`src/rtl/vga_dispatch_pkg.sv`:
```
// Shared encodings for the instruction dispatcher.
//   S_*  : dispatcher FSM states (IDLE, ISSUE, WAIT)
//   ST_* : status_code values reported to the CPU interface
package vga_dispatch_pkg;

  localparam logic [1:0] S_IDLE  = 2'd0;
  localparam logic [1:0] S_ISSUE = 2'd1;
  localparam logic [1:0] S_WAIT  = 2'd2;

  localparam logic [1:0] ST_OK       = 2'd0;
  localparam logic [1:0] ST_ENG_ERR  = 2'd1;
  localparam logic [1:0] ST_UNMAPPED = 2'd2;
  localparam logic [1:0] ST_TIMEOUT  = 2'd3;

endpackage

```
`src/rtl/dispatch_watchdog.sv`:
```
// Saturating cycle counter that flags when an engine has been waited on for
// too long.
//   clk     in  rising-edge clock
//   rst     in  asynchronous active-high reset
//   clear   in  restart the count from 0
//   enable  in  count this cycle (one WAIT cycle)
//   expired out count has reached TIMEOUT_CYCLES-1; held until clear
module dispatch_watchdog #(
  parameter int TIMEOUT_CYCLES = 65535
) (
  input  logic clk,
  input  logic rst,
  input  logic clear,
  input  logic enable,
  output logic expired
);

  // The last value reached is TIMEOUT_CYCLES-1, which always fits here.
  localparam int CNT_W = $clog2(TIMEOUT_CYCLES);
  localparam logic [CNT_W-1:0] LAST = CNT_W'(TIMEOUT_CYCLES - 1);

  logic [CNT_W-1:0] count;

  assign expired = (count == LAST);

  // NOTE: sequential state is updated with non-blocking assignments so every
  // flop samples pre-edge values regardless of block ordering.
  always_ff @(posedge clk or posedge rst) begin
    if (rst) begin
      count <= '0;
    end else if (clear) begin
      count <= '0;
    end else if (enable && !expired) begin
      // Saturates at LAST; it never wraps back to zero.
      count <= count + CNT_W'(1);
    end
  end

endmodule

```
`src/rtl/instruction_dispatcher.sv`:
```
// Routes instruction-start commands to one of NUM_ENGINES engines by opcode
// group, tracks one outstanding instruction, and reports sticky status.
//   clk_25mhz, reset          clock / asynchronous active-high reset
//   cmd_valid, cmd_opcode     one-cycle command from the CPU interface
//   abort                     cancel the outstanding instruction
//   cmd_ready                 high while IDLE
//   eng_start, eng_opcode     one-hot start pulse and latched opcode to engines
//   eng_busy/finished/error/result  per-engine handshake and result inputs
//   status_busy/finished/error/code/overrun, result   status back to the CPU
module instruction_dispatcher
  import vga_dispatch_pkg::*;
#(
  parameter int NUM_ENGINES    = 2,
  parameter int OPCODE_W       = 8,
  parameter int GROUP_BITS     = 4,
  parameter int RESULT_W       = 16,
  parameter int TIMEOUT_CYCLES = 65535
) (
  input  logic                          clk_25mhz,
  input  logic                          reset,
  input  logic                          cmd_valid,
  input  logic [OPCODE_W-1:0]           cmd_opcode,
  input  logic                          abort,
  output logic                          cmd_ready,
  output logic [NUM_ENGINES-1:0]        eng_start,
  output logic [OPCODE_W-1:0]           eng_opcode,
  input  logic [NUM_ENGINES-1:0]        eng_busy,
  input  logic [NUM_ENGINES-1:0]        eng_finished,
  input  logic [NUM_ENGINES-1:0]        eng_error,
  input  logic [NUM_ENGINES*RESULT_W-1:0] eng_result,
  output logic                          status_busy,
  output logic                          status_finished,
  output logic                          status_error,
  output logic [1:0]                    status_code,
  output logic                          status_overrun,
  output logic [RESULT_W-1:0]           result
);

  localparam int SEL_W = OPCODE_W - GROUP_BITS;
  localparam int ENG_W = (NUM_ENGINES > 1) ? $clog2(NUM_ENGINES) : 1;

  logic [1:0]          state;
  logic [ENG_W-1:0]    sel_q;
  logic                wait_first;
  logic [SEL_W-1:0]    sel_full;
  logic                mapped;
  logic                sel_finished;
  logic                sel_error;
  logic [RESULT_W-1:0] sel_result;
  logic                wd_expired;

  // Engine busy is informational only; nothing in the dispatcher depends on it.
  logic unused_busy;
  assign unused_busy = ^eng_busy;

  // Extra leading zero so NUM_ENGINES == 2**SEL_W still compares correctly.
  assign sel_full = cmd_opcode[OPCODE_W-1:GROUP_BITS];
  assign mapped   = ({1'b0, sel_full} < (SEL_W + 1)'(NUM_ENGINES));

  assign sel_finished = eng_finished[sel_q];
  assign sel_error    = eng_error[sel_q];
  assign sel_result   = eng_result[int'(sel_q) * RESULT_W +: RESULT_W];

  assign cmd_ready   = (state == S_IDLE);
  assign status_busy = (state != S_IDLE);

  // NOTE: every signal written in always_comb gets a default first, so no
  // path through the block can leave it unassigned and infer a latch.
  always_comb begin
    eng_start = '0;
    if (state == S_ISSUE) eng_start[sel_q] = 1'b1;
  end

  dispatch_watchdog #(
    .TIMEOUT_CYCLES (TIMEOUT_CYCLES)
  ) u_watchdog (
    .clk     (clk_25mhz),
    .rst     (reset),
    .clear   (state == S_ISSUE),
    .enable  (state == S_WAIT),
    .expired (wd_expired)
  );

  // NOTE: every flop here, including the captured result, is put in the
  // reset branch: the CPU reads result and status right after reset.
  always_ff @(posedge clk_25mhz or posedge reset) begin
    if (reset) begin
      state           <= S_IDLE;
      sel_q           <= '0;
      wait_first      <= 1'b0;
      eng_opcode      <= '0;
      status_finished <= 1'b0;
      status_error    <= 1'b0;
      status_code     <= ST_OK;
      status_overrun  <= 1'b0;
      result          <= '0;
    end else begin
      if (cmd_valid && state != S_IDLE) status_overrun <= 1'b1;

      case (state)
        S_IDLE: begin
          if (cmd_valid) begin
            status_overrun <= 1'b0;
            if (mapped) begin
              eng_opcode      <= cmd_opcode;
              sel_q           <= sel_full[ENG_W-1:0];
              status_finished <= 1'b0;
              status_error    <= 1'b0;
              status_code     <= ST_OK;
              state           <= S_ISSUE;
            end else begin
              // Unmapped opcodes complete immediately with an error.
              status_finished <= 1'b1;
              status_error    <= 1'b1;
              status_code     <= ST_UNMAPPED;
            end
          end
        end

        S_ISSUE: begin
          wait_first <= 1'b1;
          if (abort) begin
            status_finished <= 1'b1;
            status_error    <= 1'b1;
            status_code     <= ST_TIMEOUT;
            state           <= S_IDLE;
          end else begin
            state <= S_WAIT;
          end
        end

        S_WAIT: begin
          wait_first <= 1'b0;
          // The engine may still show the previous finished level during the
          // first WAIT cycle; finish then takes priority over abort/timeout.
          if (!wait_first && sel_finished) begin
            result          <= sel_result;
            status_finished <= 1'b1;
            status_error    <= sel_error;
            status_code     <= sel_error ? ST_ENG_ERR : ST_OK;
            state           <= S_IDLE;
          end else if (abort || wd_expired) begin
            status_finished <= 1'b1;
            status_error    <= 1'b1;
            status_code     <= ST_TIMEOUT;
            state           <= S_IDLE;
          end
        end

        default: state <= S_IDLE;
      endcase
    end
  end

endmodule

```
`config.mk`:
```
export PLATFORM = ihp-sg13g2
export DESIGN_NAME = instruction_dispatcher
export DESIGN_NICKNAME = d
export VERILOG_FILES = /design/src/rtl/vga_dispatch_pkg.sv /design/src/rtl/dispatch_watchdog.sv /design/src/rtl/instruction_dispatcher.sv
export SDC_FILE = /design/constraint.sdc
export NUM_CORES = 1
export LEC_CHECK = 0
export CAP_MARGIN = 15
export CORE_MARGIN = 25
export CORE_UTILIZATION = 40
export CTS_CLUSTER_SIZE = 5
export DETAILED_ROUTE_END_ITERATION = 10
export DONT_BUFFER_PORTS = 1
export PLACE_DENSITY = 0.53
export SLEW_MARGIN = 20
export SYNTH_ARGS = -nofsm -noshare
export SYNTH_HDL_FRONTEND = slang
export SYNTH_SLANG_ARGS = --single-unit
```
`constraint.sdc`:
```
create_clock -name clk_25mhz -period 1.8 [get_ports clk_25mhz]
set_clock_uncertainty 0.2 [all_clocks]
set_input_delay 0.18 -clock clk_25mhz [delete_from_list [all_inputs] [get_ports clk_25mhz]]
set_output_delay 0.18 -clock clk_25mhz [all_outputs]
set_load 0.1 [all_outputs]
```
Word level (Yosys, flattened, before mapping)
Index checks and enable logic that the tools add are counted.
Widths: inputs -> output; s select.
- flip-flop bits (word level): 49
- input port bits: 50
- output and inout bits: 33
- logic and storage cells: 72
- $add $sub $neg: 1
- $lt $le $gt $ge: 3
- eq/ne operators: 7
- shift operators: 1
- multiplexer cells: 34
- reductions and logical operators: 16
- operators with widths (kind ; number):
    $mux 16 ; 2
    $shiftx 32x6->16 ; 1
    $mux 2 ; 11
    $add 16x1->16 const B ; 1
    $eq 16x16->1 const B ; 1
    $mux 1 ; 15
    $pmux 2 s3 ; 2
    $pmux 1 s3 ; 2
    $reduce_and 3->1 ; 2
    $reduce_bool 2->1 ; 3
    $logic_and 1x1->1 ; 4
    $lt 4x2->1 const B ; 1
    $ne 2x2->1 const B ; 2
    $reduce_and 4->1 ; 1
    $ne 3x3->1 const B ; 1
    $reduce_bool 3->1 ; 1
    $eq 2x1->1 const B ; 1
    $eq 2x2->1 const B ; 1
    $logic_not 1->1 ; 2
    $logic_not 2->1 ; 1
    $lt 1x2->1 const B ; 1
    $ne 2x1->1 const B ; 1
    $pmux 1 s2 ; 1
    $reduce_and 2->1 ; 1
    3 further kinds ; 3

Longest topological paths before layout
- depth in word-level cells: 5
- depth in mapped cells: 6
- gate-level depth less buffers: 5

Modules after synthesis
A second synthesis with hierarchy kept.
- cell total of the unflattened synthesis: 216
- area total of the unflattened synthesis: 4310.9 um2
- modules (own cells, without submodules) (module ; instances ; cells an instance ; area each (um2) ; sequential area each (um2)):
    instruction_dispatcher ; 1 ; 122 ; 2730.6 ; 1567.6
    dispatch_watchdog ; 1 ; 94 ; 1580.3 ; 783.8

Least setup slack after synthesis
No wires, ideal clock.
- path kind: reg-to-reg
- start point: register state[0]
- end point: register status_code[0]
- library setup time: 120 ps
- arrival: 1993 ps
- data required time: 1480 ps
- path slack: -513 ps
- stages on the path, launching flop included: 6
- buffers on the path: 0
- period minus slack after synthesis: 2313 ps
- cell sequence: dfrbpq_1 > nor2_1 > inv_1 > o21ai_1 > a221oi_1 > mux2_1
- cells in the longest elaborated chain, start to end: 3
- elaborated cells between the ends (all ways): 9
- those cells by class: eq/ne: 5; mux: 1; reduce/logical: 3
- RTL lines (what ; RTL line ; source):
    from (decl) ; instruction_dispatcher.sv:42 ; logic [1:0] state;
    from (signal assigned) ; instruction_dispatcher.sv:88 ; state <= S_IDLE;
    from (signal assigned) ; instruction_dispatcher.sv:110 ; state <= S_ISSUE;
    from (signal assigned) ; instruction_dispatcher.sv:126 ; state <= S_IDLE;
    $logic_not 2->1 (*) ; n/a ;
    via cmd_ready ; instruction_dispatcher.sv:24 ; output logic cmd_ready,
    $ne 2x2->1 (no line) / $reduce_bool 3->1 (equally long branches) ; n/a ;
    $reduce_and 4->1 (no line) ; n/a ;
    to (signal assigned) ; instruction_dispatcher.sv:140 ; status_code <= sel_error ? ST_ENG_ERR : ST_OK;
    to (decl) ; instruction_dispatcher.sv:34 ; output logic [1:0] status_code,
Mark *: on every way through the listed nets, which the timed path passes. The rest lies on a longest branch.
A chain may end at the register's enable or synchronous reset.

==> results.cfg <==
[global_route]
grt_max_degree = 9
grt_use_total = 0.0562
antenna_found_initial = 0
overflow = 0
grt_pass1_wl_um = 14500
grt_pass1_vias = 2122

[worst_setup_path]
critPathRequiredTime_ns = 1.71
crit_path_start_kind = flop
rr_worst_depth = 7
r2r-end = result[4]$_DFFE_PP0P_
rr_startpoint = eng_opcode[4]$_DFFE_PP0P_
criticalPathCategory = flop to flop
path_max_fanout = 8
worstSetupEndpointType = flop
critPathArrivalTime_ns = 1.60
crit_start = eng_opcode[4]$_DFFE_PP0P_
rrSetupSlack_ns = 0.12

[worst_hold_path]
holdPathStages = 4
hold-path-endpoint = status_error$_DFFE_PP0P_
hp-class = input port to flop
hold_start = cmd_opcode[6]

[placed_design]
place_congestion = 0.514
pre_cts_slack_ns = 0.304
dpl.hpwl_um = 7170
port-buffer-count = 0
placedCellCount = 280

[clock_tree]
cts.path.max_buffers = 2
htree_levels = 3
clk_latency_ns = 0.23
clk_pin_slew_ns = 0.04
cts_sinks = 48
cts_setup_buffers = 0
cts_tree = done
cts_made_buffers = 9
root_buffer = buf_4

[layout]
drive_gt1_frac = 0.0574
final_cell_mix = dfrbpq_1, dlygate4sd3_1, a21oi_1, nand2_1, buf_1
nets = 383
stdcell_count = 331
antenna_cells = 0
area_delta_synth_final_pct = 21.7
final_common_cell = dfrbpq_1

[floorplanning]
core_area_sq_mm = 0.0106
die_h_um = 155
die_w_um = 155
dieArea_sq_mm = 0.0239
pin_count = 83
n_tap_cell = 0
placementRows = 27
start_util = 0.412

[sta]
fin_ws_ns = 0.117
timing.fmax_mhz = 594
relSlewSlack = 0.816
tns_ns = 0
period_needed_ns = 1.68
hold_viol = 0
slew_viol_final = 0
post-route-period-util = 0.935
tightest_slew_ns = 0.460
rsz0062_at_grt = no
drv_fanout = 0
whs_ns = 0.0620
setup_violations = 0

[drt]
final_antenna_net_count = 0
drc = 0
drtPass1Iterations = 4
vias_per_cell = 6.15
wire_per_inst_um = 29.1
dr_total_vias = 2034
drtIter0Drc = 85
finalWirelength_um = 9650

[synthesis]
synth_area_sq_mm = 0.00438
synthSimpleGateAreaFrac = 0.232
ys_seq_area_frac = 0.537
synth_area_per_cell_sq_um = 16.6
synth_nets = 314
synth_comb_area_leader = simple AND/OR/NAND/NOR gates
synth_compound_area_frac = 0.142
synth_warnings = 1
synth_cell_type_count = 26
synthMuxAreaShare = 0.0497
synthCells = 264
yosys_register_bits = 48
synthXorXnorAreaFrac = 0.00663

[run_status]
status = finished clean

[power_and_ir_drop]
p_leak_nw = 362
ir_drop_v = 0.00432
power_mw = 2.92
power.density_cell_area_mw_per_mm2 = 547

[flow_run]
maxCapViolations = 0
[repair_timing]
item,CTS,global route
resized for setup,0,1
hold buffers,41,1
setup endpoints to repair,0,1
endpoints found under the hold margin,25,3
[layer usage]
layer / global-route usage / vias to the layer above / wire length (um)
Metal1: - / 1091 / -
Metal2: 0.147 / 928 / 5490
Metal3: 0.0851 / 15 / 4090
Metal4: 0 / 0 / 64
Metal5: 0 / - / 0
[registers in the layout, indices dropped and copies added (netlist names)]
| signal | flops |
|---|---|
| status_error | 1 |
| state | 2 |
| status_finished | 1 |
| result | 16 |
| eng_opcode | 8 |
| status_overrun | 1 |
| u_watchdog.count | 16 |
| wait_first | 1 |
| status_code | 2 |
[where the power goes]
group	internal (mW)	switching [mW]	total, mW
Sequential	1.64	0.532	2.17
Clock	0.184	0.224	0.408
Combinational	0.177	0.160	0.337
Total	2.00	0.916	2.92
[stage by stage]
stage / util / cell area [sq um]
2_1_floorplan: - / 4390
3_3_place_gp: 0.424 / 4510
3_5_place_dp: 0.424 / 4510
4_1_cts: 0.499 / 5310
5_1_grt: 0.501 / 5330
6_report: 0.501 / 5330
[final cells by class]
cell class                      count  area (sq um)
Fill cell                         610          5300
Sequential cell                    48          2350
Timing Repair Buffer               71           911
Inverter                            9          50.8
Clock buffer                        9           131
Multi-Input combinational cell    194          1890
[kinds of logic after synthesis]
kind of cell | count (synthesis)
flip-flops | 48
buffers and inverters | 22
AND/OR/NAND/NOR | 116
AO/OA/AOI/OAI | 64
multiplexers | 12
XOR/XNOR | 2
[worst max-delay path, cell delays in order (launching register included)]
cell and delay [ns]:
dfrbpq_1 0.28, buf_4 0.24, buf_1 0.15, buf_1 0.15
nor2b_1 0.05, a21oi_1 0.06, dlygate4sd3_1 0.38, o21ai_1 0.05
[worst max-delay path by stage]
stage / endpoint / slack, ns / cells past startpoint
floorplan: status_code[0]$_DFFE_PP0P_ / 0.16 / 5
global placement: u_watchdog.count[12]$_DFFE_PP0P_ / 0.31 / 6
detailed placement: status_code[0]$_DFFE_PP0P_ / 0.30 / 6
CTS: result[4]$_DFFE_PP0P_ / 0.03 / 7
global route: result[4]$_DFFE_PP0P_ / 0.005 / 7
finish: result[4]$_DFFE_PP0P_ / 0.12 / 7
[synthesized netlist by cell type]
| cell | number | area share |
|---|---|---|
| nor4_2 | 1 | 0.0050 |
| nand4_1 | 3 | 0.0075 |
| a221oi_1 | 4 | 0.013 |
| dfrbpq_1 | 48 | 0.54 |
| o21ai_1 | 23 | 0.048 |
| xor2_1 | 1 | 0.0033 |
| a21oi_1 | 31 | 0.064 |
| buf_2 | 2 | 0.0041 |
| a21o_1 | 4 | 0.012 |
| mux2_1 | 12 | 0.050 |
| nor2_1 | 18 | 0.030 |
| nand3_1 | 14 | 0.029 |
| nand2b_1 | 1 | 0.0021 |
| a22oi_1 | 2 | 0.0050 |
| nor3_1 | 9 | 0.019 |
| inv_1 | 9 | 0.011 |
| and3_1 | 2 | 0.0058 |
| nor2b_1 | 23 | 0.048 |
| nand2_1 | 28 | 0.046 |
| buf_1 | 11 | 0.018 |
| and2_1 | 10 | 0.021 |
| nor4_1 | 2 | 0.0050 |
| or2_1 | 2 | 0.0041 |
| nand2b_2 | 2 | 0.0066 |
| xnor2_1 | 1 | 0.0033 |
| and4_1 | 1 | 0.0033 |
Note: power is estimated with default switching activity, not from simulation.
